**src/rtl/seven_seg_scan_ctrl.sv**
```systemverilog
`default_nettype none
// ============================================================================
// Module   : seven_seg_scan_ctrl
// Purpose  : Time-multiplexed scan controller for an N-digit common-anode
//            seven-segment display. One nibble per slot is presented to a
//            shared external decoder while one active-low anode is driven.
//            Displayed data is double-buffered (shadow/pending) and swaps only
//            at frame boundaries. Each slot starts with DEAD_CYCLES of
//            all-anodes-off to suppress ghosting.
// Ports    : clk          - system clock
//            reset_n      - asynchronous active-low reset
//            value_in     - 4*N_DIGITS nibbles, digit 0 least significant
//            digit_en     - per-digit anode enable
//            load         - single-cycle capture strobe for value_in
//            load_ack     - one-cycle pulse after the shadow register updates
//            digit_bcd    - nibble for the shared decoder
//            anodes       - active-low digit selects
//            frame_start  - one-cycle pulse at the start of each frame
// Options  : `define LEADING_ZERO_BLANK_EN to blank leading zero digits
//            (digit 0 is never blanked).
// Revision : 1.0 - initial release
// ============================================================================
module seven_seg_scan_ctrl #(
  parameter int N_DIGITS    = 8,
  parameter int REFRESH_DIV = 100000,
  parameter int DEAD_CYCLES = 4
) (
  input  logic                    clk,
  input  logic                    reset_n,
  input  logic [4*N_DIGITS-1:0]   value_in,
  input  logic [N_DIGITS-1:0]     digit_en,
  input  logic                    load,
  output logic                    load_ack,
  output logic [3:0]              digit_bcd,
  output logic [N_DIGITS-1:0]     anodes,
  output logic                    frame_start
);

  localparam int c_cnt_w = $clog2(REFRESH_DIV);
  localparam int c_idx_w = $clog2(N_DIGITS);
  localparam logic [c_cnt_w-1:0] c_cnt_last = c_cnt_w'(REFRESH_DIV - 1);
  localparam logic [c_cnt_w-1:0] c_dead_last = c_cnt_w'(DEAD_CYCLES - 1);
  localparam logic [c_idx_w-1:0] c_idx_last = c_idx_w'(N_DIGITS - 1);

  typedef enum logic [0:0] {
    ST_DEAD = 1'b0,
    ST_ON   = 1'b1
  } state_t;

  state_t                  r_state;
  state_t                  w_state_nxt;
  logic [c_cnt_w-1:0]      r_cnt;
  logic [c_idx_w-1:0]      r_idx;
  logic [4*N_DIGITS-1:0]   r_shadow;
  logic [4*N_DIGITS-1:0]   r_pend_buf;
  logic                    r_pend;
  logic [N_DIGITS-1:0]     r_en_q;
  logic                    r_load_ack;
  logic                    r_frame_start;
  logic                    w_slot_end;
  logic                    w_boundary;
  logic [N_DIGITS-1:0]     w_blank;

  assign w_slot_end = (r_cnt == c_cnt_last);
  assign w_boundary = w_slot_end && (r_idx == c_idx_last);

  // Leading-zero blanking: digit i is blank when every nibble from i upward
  // is zero; digit 0 always shows so a zero value displays a single "0".
`ifdef LEADING_ZERO_BLANK_EN
  generate
    for (genvar gi = 0; gi < N_DIGITS; gi++) begin : g_blank
      if (gi == 0) begin : g_digit0
        assign w_blank[gi] = 1'b0;
      end else begin : g_digitn
        assign w_blank[gi] = ~(|r_shadow[4*N_DIGITS-1:4*gi]);
      end
    end
  endgenerate
`else
  assign w_blank = '0;
`endif

  // Slot counter and digit index
  always_ff @(posedge clk or negedge reset_n) begin
    if (!reset_n) begin
      r_cnt <= '0;
      r_idx <= '0;
    end else if (w_slot_end) begin
      r_cnt <= '0;
      r_idx <= (r_idx == c_idx_last) ? '0 : r_idx + c_idx_w'(1);
    end else begin
      r_cnt <= r_cnt + c_cnt_w'(1);
    end
  end

  // FSM state register
  always_ff @(posedge clk or negedge reset_n) begin
    if (!reset_n) begin
      r_state <= ST_DEAD;
    end else begin
      r_state <= w_state_nxt;
    end
  end

  // FSM next state and anode decode
  always_comb begin
    w_state_nxt = r_state;
    anodes      = '1;
    case (r_state)
      ST_DEAD: begin
        if (r_cnt == c_dead_last) begin
          w_state_nxt = ST_ON;
        end
      end
      ST_ON: begin
        anodes[r_idx] = ~(r_en_q[r_idx] & ~w_blank[r_idx]);
        if (w_slot_end) begin
          w_state_nxt = ST_DEAD;
        end
      end
      default: w_state_nxt = ST_DEAD;
    endcase
  end

  // Double buffer: loads collect in pend_buf (latest wins) and move to the
  // shadow only at the frame boundary. A load arriving in the boundary cycle
  // itself bypasses pend_buf and supersedes any pending value.
  always_ff @(posedge clk or negedge reset_n) begin
    if (!reset_n) begin
      r_shadow      <= '0;
      r_pend_buf    <= '0;
      r_pend        <= 1'b0;
      r_load_ack    <= 1'b0;
      r_en_q        <= '0;
      r_frame_start <= 1'b0;
    end else begin
      r_load_ack <= 1'b0;
      if (w_boundary) begin
        if (load) begin
          r_shadow   <= value_in;
          r_pend     <= 1'b0;
          r_load_ack <= 1'b1;
        end else if (r_pend) begin
          r_shadow   <= r_pend_buf;
          r_pend     <= 1'b0;
          r_load_ack <= 1'b1;
        end
      end else if (load) begin
        r_pend_buf <= value_in;
        r_pend     <= 1'b1;
      end
      r_en_q        <= digit_en;
      r_frame_start <= (r_cnt == '0) && (r_idx == '0);
    end
  end

  assign digit_bcd   = r_shadow[{r_idx, 2'b00} +: 4];
  assign load_ack    = r_load_ack;
  assign frame_start = r_frame_start;

endmodule
`default_nettype wire

```
**config.mk**
```make
export PLATFORM = asap7
export DESIGN_NAME = seven_seg_scan_ctrl
export DESIGN_NICKNAME = d
export VERILOG_FILES = /design/src/rtl/seven_seg_scan_ctrl.sv
export SDC_FILE = /design/constraint.sdc
export NUM_CORES = 1
export LEC_CHECK = 0
export BUFFER_PORTS_ARGS = -buffer_cell BUFx2_ASAP7_75t_R
export CAP_MARGIN = 20
export CORE_MARGIN = 1
export CORE_UTILIZATION = 55
export CORNER = BC
export CTS_BUF_LIST = BUFx8_ASAP7_75t_R
export DETAILED_ROUTE_END_ITERATION = 10
export PLACE_DENSITY_LB_ADDON = 0.2
export SLEW_MARGIN = 40
export SYNTH_ARGS = -nofsm -noshare
export SYNTH_HDL_FRONTEND = slang
export SYNTH_SLANG_ARGS = --single-unit
```
**constraint.sdc**
```tcl
# times in ps, capacitances in fF
create_clock -name clk -period 220 [get_ports clk]
set_clock_uncertainty 15 [all_clocks]
set_input_delay 44 -clock clk [delete_from_list [all_inputs] [get_ports clk]]
set_output_delay 44 -clock clk [all_outputs]
set_load 5 [all_outputs]
```
Word level (Yosys, flattened, before mapping):

Memories as Yosys holds them, arrays and structs flattened.
Cells that the tools add are included.

* register bits: 96
* memory bits (read-only): 8
* output and inout bits: 14
* word-level logic and storage cells: 52
* memories kept: 1

* add/sub/neg operators: 2
* $lt $le $gt $ge: 2
* equal/unequal tests: 3
* shift-type cells: 1
* muxes and demuxes: 18
* bitwise gates (word level): 7
* reduce and logical (&&, ||, !) cells: 9

Memories
* (name not given): words 8, bits a word 1, rd ports 1, clocked after memory_dff 0, wr ports 0, line 116 `anodes[r_idx] = ~(r_en_q[r_idx] & ~w_blank[r_idx]);`

Operators by type and width (number)
* 32-bit two-way mux: 2
* 32-bit by 6-bit variable part select with 4-bit output: 1
* 17-bit by 1-bit adder with 17-bit output (second input constant): 1
* 17-bit == test (second input constant): 1
* 17-bit by 2-bit == test with 1-bit output (second input constant): 1
* 17-bit logical NOT: 1
* 17-bit two-way mux: 1
* 1-bit two-way mux: 10
* 8-bit two-way mux: 1
* 8-bit NOT: 1
* 8-bit bitwise OR: 1
* 3-bit by 4-bit less-than comparator with 1-bit output (second input constant): 1
* 1-bit NOT: 4
* 2-bit AND reduction: 2
* 2-bit nonzero test: 2
* 3-bit by 1-bit adder with 3-bit output (second input constant): 1
* 1-bit binary-select mux with 3-bit select: 1
* 1-bit demux with 3-bit select: 1
* 3-bit == test (second input constant): 1
* 3-bit by 1-bit >= comparator with 1-bit output (second input constant): 1
* 1-bit logical AND: 3
* 3-bit logical NOT: 1
* 3-bit two-way mux: 1
* 1-bit case mux with 2 select lines: 1
* 1-bit bitwise AND: 1

Logic depth before layout (Yosys ltp):

Gate-level depths: netlist of run 1.

* depth after elaboration: 7
* depth in mapped cells: 8
* gate-level depth less buffers: 4

Least setup slack after synthesis of run 1:

OpenSTA, ideal clock, no wires.

* path kind: flip-flop to flip-flop
* from: reg r_cnt[0]
* to: reg r_shadow[28]
* setup time: 14.6 ps
* arrival time: 211.2 ps
* required time: 190.4 ps
* setup slack: -20.8 ps
* cell stages (with the launch flop): 9
* buffers on the path: 4
* cell sequence: DFFASRHQNx1 -> OR5x1 -> BUFx3 -> OR4x1 -> BUFx6f -> NOR3x2 -> BUFx6f -> BUFx6f -> OA21x2

* longest elaborated chain between the ends: 3

Ends and longest elaborated chain
* start: declaration: line 52 `logic [c_cnt_w-1:0] r_cnt;`
* start signal: assignment: line 92 `r_cnt <= r_cnt + c_cnt_w'(1);`
* 17-bit == test: line 64 `assign w_slot_end = (r_cnt == c_cnt_last);`
* 1-bit logical AND: line 65 `assign w_boundary = w_slot_end && (r_idx == c_idx_last);`
* 2-bit AND reduction (no source line)
* end signal: assignment: line 140 `r_shadow <= value_in;`
* end signal: assignment: line 144 `r_shadow <= r_pend_buf;`
* end: declaration: line 54 `logic [4*N_DIGITS-1:0] r_shadow;`

No other way between the ends.
A chain may end at the register's enable or synchronous reset.

Worst setup path after layout of run 1:

* from: reg r_idx[1]
* to: out digit_bcd[2]

* longest elaborated chain between the ends: 1

Ends and longest elaborated chain
* start: declaration: line 53 `logic [c_idx_w-1:0] r_idx;`
* start signal: assignment: line 90 `r_idx <= (r_idx == c_idx_last) ? '0 : r_idx + c_idx_w'(1);`
* 32-bit by 6-bit variable part select with 4-bit output: line 157 `assign digit_bcd = r_shadow[{r_idx, 2'b00} +: 4];`
* end: declaration: line 34 `output logic [3:0] digit_bcd,`

No other way between the ends.

==> results of run 1 <==
-- metal layers --
metal,vias to the layer above,global-route usage
M1,1971,-
M2,3027,0.237
M3,316,0.211
M4,44,0.0256
M5,0,0.0351
M6,0,0
M7,-,0
-- final cells by class --
type / count / area [um2] / area share
Sequential cell: 96 / 36.4 / 0.386
Multi-Input combinational cell: 285 / 32.2 / 0.342
Timing Repair Buffer: 153 / 15.1 / 0.160
Tie cell: 96 / 4.20 / 0.0445
Tap cell: 84 / 2.45 / 0.0260
Clock buffer: 11 / 1.92 / 0.0204
Inverter: 38 / 1.72 / 0.0182
Clock inverter: 5 / 0.365 / 0.00386
-- kinds of logic (layout without fill, tap and decap cells) --
kind of cell	count (synthesis)	count (layout)
AO/OA/AOI/OAI	128	128
XOR/XNOR	11	11
buffers and inverters	76	207
flip-flops	96	96
other	1	96
AND/OR/NAND/NOR	146	146
-- cells in the final DEF (no fill, tap or decap), types with 3 or more instances in the layout --
master and count:
OR2x2 3, BUFx6f 35, TIEHIx1 96, OA21x2 34
BUFx2 63, AOI211x1 3, AND4x1 3, BUFx8 11
AOI21x1 5, AOI22x1 4, AND2x2 11, XNOR2x2 4
OA211x2 5, OR4x1 44, OR3x1 7, AO21x1 9
BUFx12f 3, INVx1 36, OR5x1 10, INVx3 3
DFFASRHQNx1 96, BUFx3 51, NAND2x1 39, OAI22x1 29
XOR2x2 7, NOR3x2 3, OAI21x1 35, NOR2x1 10
AND3x1 6
-- stage by stage --
step	power, uW	setup TNS (ps)	util
after floorplan	694	-458	-
after global routing	1250	-1366	0.727
after detailed placement	745	0	0.661
final	1220	-1125	0.727
after CTS	1220	-598	0.705
after global placement	742	0	0.661
-- sequential cells by signal, summed over array words and instances (netlist names) --
register,flops
r_state,1
load_ack,1
r_en_q,8
r_pend_buf,32
r_pend,1
r_idx,3
r_cnt,17
r_shadow,32
frame_start,1
-- final timing paths --
check	slack, ps	endpoint	cells after the start
min	1	r_pend_buf[10]	3
max	-45	digit_bcd[2]	6
max in group asynchronous	130	r_pend_buf[23]	3
min reg2reg	23	r_pend_buf[25]	1
min in group asynchronous	3	r_pend_buf[6]	2
max reg2reg	-27	r_shadow[29]	8
-- power by group through the flow --
stage	logic (uW)	registers (uW)	clock network, uW
after floorplan	117	577	0
after global placement	162	581	0
after detailed placement	164	581	0
after CTS	174	570	472
after global routing	190	572	492
final	181	571	469
-- worst max-delay path: stages (launching register included) --
cell	delay, ps
DFFASRHQNx1	55
BUFx3	26
AND2x4	15
AO21x1	15
OA222x2	22
AOI21x1	10
BUFx3	19
-- timing repair --
item | 4_1_cts | 5_1_grt
gates resized for setup | 40 | 30
hold endpoints to repair | 20 | 1
hold buffers | 17 | 1
setup buffers | 8 | 13
cloned | 1 | 7
setup endpoints to repair | 25 | 75
pin swaps | 37 | 13
==> impl_metrics.ini, run 1 <==
[power_and_ir_drop]
ir_drop_uv = 6100
leakagePower_uw = 0.0525
cellInternalPower_uw = 858
power_frac_comb = 0.148
p_seq_frac = 0.468
clkPwrFrac = 0.384
p_per_area_nw_per_um2 = 12900
p_sw_uw = 361
p_sw_frac = 0.296

[timing]
timing.hold.ws_ps = 1.39
relSlewSlack = 0.785
fmax_ghz = 3.77
rsz0062_at_grt = true
hold_violations = 0
min_period_over_period = 1.21
fin_crit_ps = 265
finalSetupViolations = 72
fin_ws_ps = -45.1
slew_violations = 0
worst_pin_slew_ps = 68.9

[synth]
synthAdderAreaFrac = 0
synth.cell_area_um2 = 72.9
ys_ff_latch = 96
synth_comb_area_leader = compound AO/OA/AOI/OAI gates
async_flop_share = 1.00
yosys-top-cells-area = DFFASRHQNx1 50%, OR4x1 6.2%, OAI22x1 5.8%, OAI21x1 5.6%, NAND2x1 4.9%
synth.most_common_cell = DFFASRHQNx1
synthTopCellsByCount = 96 x DFFASRHQNx1, 44 x OR4x1, 41 x NAND2x1
synthXorXnorAreaFrac = 0.0242
synth_compound_area_frac = 0.212
synth.distinct_cells = 31
synth_simple_gate_area_frac = 0.197
ys_seq_area_frac = 0.499
ys.flop_type = DFFASRHQNx1
synthCells = 458
synth_top_area_share = 0.499
syn_avg_cell_area_um2 = 0.159
synth-warning-count = 1
yosys.area.top_type = DFFASRHQNx1

[cells_and_area]
nets = 722
post-route-cell-area_um2 = 94.3
post_route_cells_drive_above_1_share = 0.363
diodes = 0
fillers = 628
synthToLayoutAreaGrowth_pct = 29.5
instances_no_fill = 768

[critical_path]
crit_start = r_idx[1]
required_ps = 161
critPathArrivalTime_ps = 206
worst_setup_path_end_kind = output port
critical_path.max_fanout = 6
cp-start-kind = flop
rr_startpoint = r_idx[1]
crit_type = reg -> out

[floorplanning]
initial_utilization = 0.561
num_io_pins = 57
die_area_um2 = 182
core_um2 = 130
die_y_um = 13.5
rows = 42
chipWidth_um = 13.5

[global_route]
grt_use_total = 0.103
grt-ovfl-total = 0
grt_max_degree = 32
grt_pass1_vias = 4942
grt_pass1_wl_um = 2380

[status]
outcome = complete, but fails checks
violations = negative setup slack

[placed_design]
gp_congestion = 0.590
place_area_um2 = 85.8
io_buffers = 56
dp_slack_ps = 0.130
dp_hpwl_um = 1070
dp_cells = 707

[run]
maxCapViolCount = 0

[drt]
via_per_inst = 6.98
first_pass_iters = 3
dr_wl_m3_um = 803
drt_drc_violations_left = 0
m4_length_um = 151
wl_um = 1520
ant_nets = 0
wl_per_cell_um = 1.98
vias = 5358
maxUsedRoutingLayer = M5
m2Wirelength_um = 518
drtIter0Drc = 106

[clock_tree]
clock_path_buffers = 2
clock_latency_ps = 42
clkTransAtPathRegs_ps = 14
cts_tree = done
cts_buffers = 9
cts_root_buffer = BUFx8
clock_sinks = 96
cts_htree_levels = 3

[worst_hold_path]
min_from = value_in[10]
min_path_type = in -> reg
Power figures use the tool's default switching activity.
==> inputs of run 2 (changes only) <==
--- a/config.mk
+++ b/config.mk
@@ -8,9 +8,8 @@
 export BUFFER_PORTS_ARGS = -buffer_cell BUFx2_ASAP7_75t_R
 export CAP_MARGIN = 20
 export CORE_MARGIN = 1
-export CORE_UTILIZATION = 55
+export CORE_UTILIZATION = 54
 export CORNER = BC
-export CTS_BUF_LIST = BUFx8_ASAP7_75t_R
 export DETAILED_ROUTE_END_ITERATION = 10
 export PLACE_DENSITY_LB_ADDON = 0.2
 export SLEW_MARGIN = 40
==> run 2 against run 1 <==
  * The run still ends with negative setup slack unresolved
  * Count of clock-buffer cells in the layout increased by 5
  * Global-route usage rose by 0.34 points
  * Flip-flop and latch count unchanged
  * Sequential share of layout area fell by 0.50 points
  * Highest routed layer unchanged
==> impl_metrics.ini, run 2 (synthesis gave the netlist of run 1 again) <==
[status]
outcome = complete, but fails checks
violations = negative setup slack

[run]
maxCapViolCount = 0

[clock_tree]
clock_sinks = 96
clkTransAtPathRegs_ps = 20
clock_path_buffers = 2
clock_latency_ps = 49
cts_buffers = 9
cts_htree_levels = 3
cts_root_buffer = BUFx4
cts_tree = done

[cells_and_area]
final_core_util = 0.729
multi_input_area_um2 = 32.0
diodes = 0
layout_commonest_cell = BUFx2
post_route_cells_drive_above_1_share = 0.388
post-route-cell-area_um2 = 95.6
synthToLayoutAreaGrowth_pct = 31.2
nets = 754
register_area_um2 = 36.4
fillers = 621
top_regs = r_pend_buf: 32 flops, r_shadow: 32 flops, r_cnt: 17 flops
layout_common_cells = 105 x BUFx2, 96 x DFFASRHQNx1, 96 x TIEHIx1

[placed_design]
dp_hpwl_um = 1090
io_buffers = 56
gp_congestion = 0.564
place_area_um2 = 85.5

[drt]
ant_nets = 0
drt_drc_violations_left = 0
via_per_inst = 6.95
wl_per_cell_um = 1.99
drtIter0Drc = 158
vias = 5557
first_pass_iters = 3
wl_um = 1600

[timing]
fin_ws_ps = -51.9
worst_pin_slew_ps = 86.6
slew_violations = 0
timing.hold.ws_ps = 5.79
setup_tns_ps = -752
min_period_over_period = 1.24
fin_crit_ps = 272
fmax_ghz = 3.68
relSlewSlack = 0.729
rsz0062_at_grt = true
finalSetupViolations = 77
hold_violations = 0

[global_route]
grt-ovfl-total = 0
grt_pass1_vias = 5117
grt_pass1_wl_um = 2490
grt_use_total = 0.107
grt_max_degree = 35

[power_and_ir_drop]
leakagePower_uw = 0.0520
ir_drop_uv = 5810
p_per_area_nw_per_um2 = 12800
p_total_uw = 1220

[floorplanning]
num_io_pins = 57
die_area_um2 = 185
initial_utilization = 0.556
die_y_um = 13.6
core_um2 = 131
rows = 42
chipWidth_um = 13.6

[critical_path]
required_ps = 161
cp-start-kind = flop
rr_worst_depth = 6
rr_startpoint = r_cnt[0]
crit_start = r_idx[1]
critical_path.max_fanout = 6
r2r_setup_slack_ps = -9
worst_setup_path_end_kind = output port
crit_type = reg -> out
endpoint = digit_bcd[1]
critPathArrivalTime_ps = 213
reg2reg_to = r_pend_buf[11]

[worst_hold_path]
min_path_type = in -> reg
run 2: cell count changes in the layout (fill, tap and decap cells not counted), sizes merged:
cell  previous run  this run
BUF            164       201
INV             43        38
run 2: worst max-delay path, cell delays in order (launching register included):
cell	delay [ps]
DFFASRHQNx1	57
BUFx3	27
NAND2x2	15
NOR2x1	9
OR4x1	26
OA21x2	15
BUFx6f	14
run 2: report_power, final:
group | leakage (uW) | internal [uW] | switching [uW]
Combinational | 0.0390 | 89.8 | 102
Sequential | 0.0112 | 537 | 31.7
Clock | 0.00184 | 252 | 210
Total | 0.0520 | 878 | 344
run 2: how the worst min path moves through the flow:
stage                   start              to  slack, ps  depth (start not counted)
4_1_cts           digit_en[3]       r_en_q[3]       0.04                          3
2_1_floorplan         reset_n     frame_start         12                          0
5_1_grt          value_in[10]  r_pend_buf[10]          3                          4
6_report         value_in[14]  r_pend_buf[14]          6                          4
3_5_place_dp   r_pend_buf[25]  r_pend_buf[25]         22                          1
3_3_place_gp   r_pend_buf[25]  r_pend_buf[25]         22                          1
run 2: layout make-up:
cell class / instances / area share
tie cells: 96 / 0.0439
well taps: 84 / 0.0256
flip-flops and latches: 96 / 0.381
clock buffers: 16 / 0.0227
multi-input cells: 285 / 0.335
inverters: 38 / 0.0180
repair buffers: 185 / 0.174
run 2: stage by stage:
stage                     cells  worst slack (ps)
after floorplan             553             -17.8
after global placement      704             -1.17
after detailed placement    704             -4.61
after CTS                   781             -51.3
after global routing        800             -58.7
final                       800             -51.9
run 2: what timing repair did:
action / CTS / global route
hold endpoints to repair: 60 / 10
gates cloned: 3 / 5
resized for setup: 32 / 26
setup buffers: 9 / 7
setup endpoints to repair: 19 / 74
pin swaps: 28 / 39
hold buffers: 50 / 8
run 2: routing by layer:
layer / GRT usage / wire (um) / up-vias
M2: 0.246 / 544 / 3069
M7: 0 / 0 / -
M4: 0.0214 / 173 / 56
M1: - / - / 2036
M6: 0 / 0 / 0
M5: 0.0331 / 51 / 0
M3: 0.222 / 825 / 396
==> inputs of run 3 (changes only) <==
--- a/config.mk
+++ b/config.mk
@@ -8,7 +8,7 @@
 export BUFFER_PORTS_ARGS = -buffer_cell BUFx2_ASAP7_75t_R
 export CAP_MARGIN = 20
 export CORE_MARGIN = 1
-export CORE_UTILIZATION = 54
+export CORE_UTILIZATION = 55
 export CORNER = BC
 export DETAILED_ROUTE_END_ITERATION = 10
 export PLACE_DENSITY_LB_ADDON = 0.2
==> constraint.sdc (replaced) <==
# times in ps, capacitances in fF
create_clock -name clk -period 296 [get_ports clk]
set_clock_uncertainty 15 [all_clocks]
set_input_delay 59.2 -clock clk [delete_from_list [all_inputs] [get_ports clk]]
set_output_delay 59.2 -clock clk [all_outputs]
set_load 5 [all_outputs]
==> run 3 against run 2 <==
  * The run now ends clean
  * Wire length fell by 14%
  * Hold slack got worse by 2.0 ps
  * Via count fell by 9.1%
  * Critical path type unchanged
==> impl_metrics.ini, run 3 (synthesis gave the netlist of run 1 again) <==
[cells_and_area]
top_regs = r_pend_buf: 32 flops, r_shadow: 32 flops, r_cnt: 17 flops
post_route_cells_drive_above_1_share = 0.293
nets = 664
diodes = 0
layout_common_cells = 96 x DFFASRHQNx1, 96 x TIEHIx1, 64 x BUFx2
synthToLayoutAreaGrowth_pct = 17.6

[floorplanning]
rows = 42
core_um2 = 130
die_area_um2 = 182
chipWidth_um = 13.5
initial_utilization = 0.561
num_io_pins = 57
die_y_um = 13.5

[global_route]
grt_pass1_vias = 4621
grt_use_total = 0.0947
grt-ovfl-total = 0
grt_pass1_wl_um = 2200
grt_max_degree = 41

[clock_tree]
clock_path_buffers = 2
cts_buffers = 9
cts_htree_levels = 3
clkTransAtPathRegs_ps = 21
clock_sinks = 96
cts_root_buffer = BUFx4
cts_tree = done
clock_latency_ps = 50

[critical_path]
rr_startpoint = r_cnt[1]
crit_type = reg -> out
crit_start = r_idx[1]
r2r_setup_slack_ps = 35
cp-start-kind = flop
critical_path.max_fanout = 11
rr_worst_depth = 4
worst_setup_path_end_kind = output port
endpoint = digit_bcd[2]
reg2reg_to = r_shadow[31]
critPathArrivalTime_ps = 215
required_ps = 222

[drt]
m4_length_um = 143
drtIter0Drc = 116
drt_drc_violations_left = 0
via_per_inst = 7.13
wl_um = 1380
wl_per_cell_um = 1.94
dr_wl_m3_um = 712
first_pass_iters = 4
vias = 5053
ant_nets = 0
m2Wirelength_um = 482

[timing]
rsz0062_at_grt = false
hold_violations = 0
worst_pin_slew_ps = 95.9
fin_crit_ps = 289
min_period_over_period = 0.978
fmax_ghz = 3.45
relSlewSlack = 0.700
finalSetupViolations = 0
slew_violations = 0
setup_tns_ps = 0

[placed_design]
dp_hpwl_um = 989
io_buffers = 56
gp_congestion = 0.573

[worst_hold_path]
worstHoldPathCells = 2
min_path_type = in -> reg

[power_and_ir_drop]
leakagePower_uw = 0.0399
p_per_area_nw_per_um2 = 9690
ir_drop_uv = 3860
p_total_uw = 830

[status]
outcome = complete, no violations

[run]
maxCapViolCount = 0
run 3: cell count changes in the layout (fill, tap and decap cells not counted), sizes merged:
cell / change
INV: +4
BUF: -95
run 3: repair_timing:
item / CTS / global route
resized for setup: 2 / 8
endpoints found under the hold margin: 8 / 2
endpoints found under the setup margin: 4 / 3
hold buffers: 8 / 2
setup buffers: 2 / 1
pin swaps: 0 / 1
cloned: 0 / 1
run 3: stage by stage:
| stage | worst slack [ps] | std cells | hold slack (ps) | utilization | area, um2 |
|---|---|---|---|---|---|
| 3_3_place_gp | 43.8 | 680 | 22.7 | 0.637 | 82.7 |
| 5_1_grt | 0.774 | 709 | 0.318 | 0.660 | 85.7 |
| 6_report | 6.55 | 709 | 3.78 | 0.660 | 85.7 |
| 3_5_place_dp | 42.7 | 680 | 22.9 | 0.637 | 82.7 |
| 2_1_floorplan | 55.2 | 553 | 21.2 | - | 77.0 |
| 4_1_cts | 3.08 | 705 | 2.33 | 0.656 | 85.2 |
run 3: power by group:
part | switching [uW] | leakage (uW) | total (uW) | internal (uW)
combinational | 71.1 | 0.0274 | 124 | 52.7
clock | 167 | 0.00131 | 285 | 119
sequential | 22.0 | 0.0112 | 421 | 399
run 3: worst min path at each step:
stage / to / from
3_5_place_dp: r_pend_buf[0] / r_pend_buf[0]
4_1_cts: r_en_q[6] / digit_en[6]
2_1_floorplan: r_pend_buf[0] / r_pend_buf[0]
6_report: r_en_q[0] / digit_en[0]
5_1_grt: r_en_q[3] / digit_en[3]
3_3_place_gp: r_pend_buf[25] / r_pend_buf[25]
run 3: area by class of cell:
class | count | area [um2]
Sequential cell | 96 | 36.4
Multi-Input combinational cell | 285 | 31.6
Inverter | 38 | 1.71
Clock inverter | 4 | 0.335
Clock buffer | 11 | 1.33
Fill cell | 697 | 44.2
Tap cell | 84 | 2.45
Timing Repair Buffer | 95 | 7.67
Tie cell | 96 | 4.20
run 3: worst max-delay path: stages (launching register included):
cell and delay [ps]:
DFFASRHQNx1 53, BUFx6f 22, AND2x2 18, AO21x1 15, OA222x2 22, AOI21x1 10, BUFx2 21
run 3: layer usage:
layer / track usage / vias up
M7: 0 / -
M5: 0.0210 / 2
M4: 0.0353 / 49
M2: 0.213 / 2830
M3: 0.196 / 316
M1: - / 1856
M6: 0 / 0
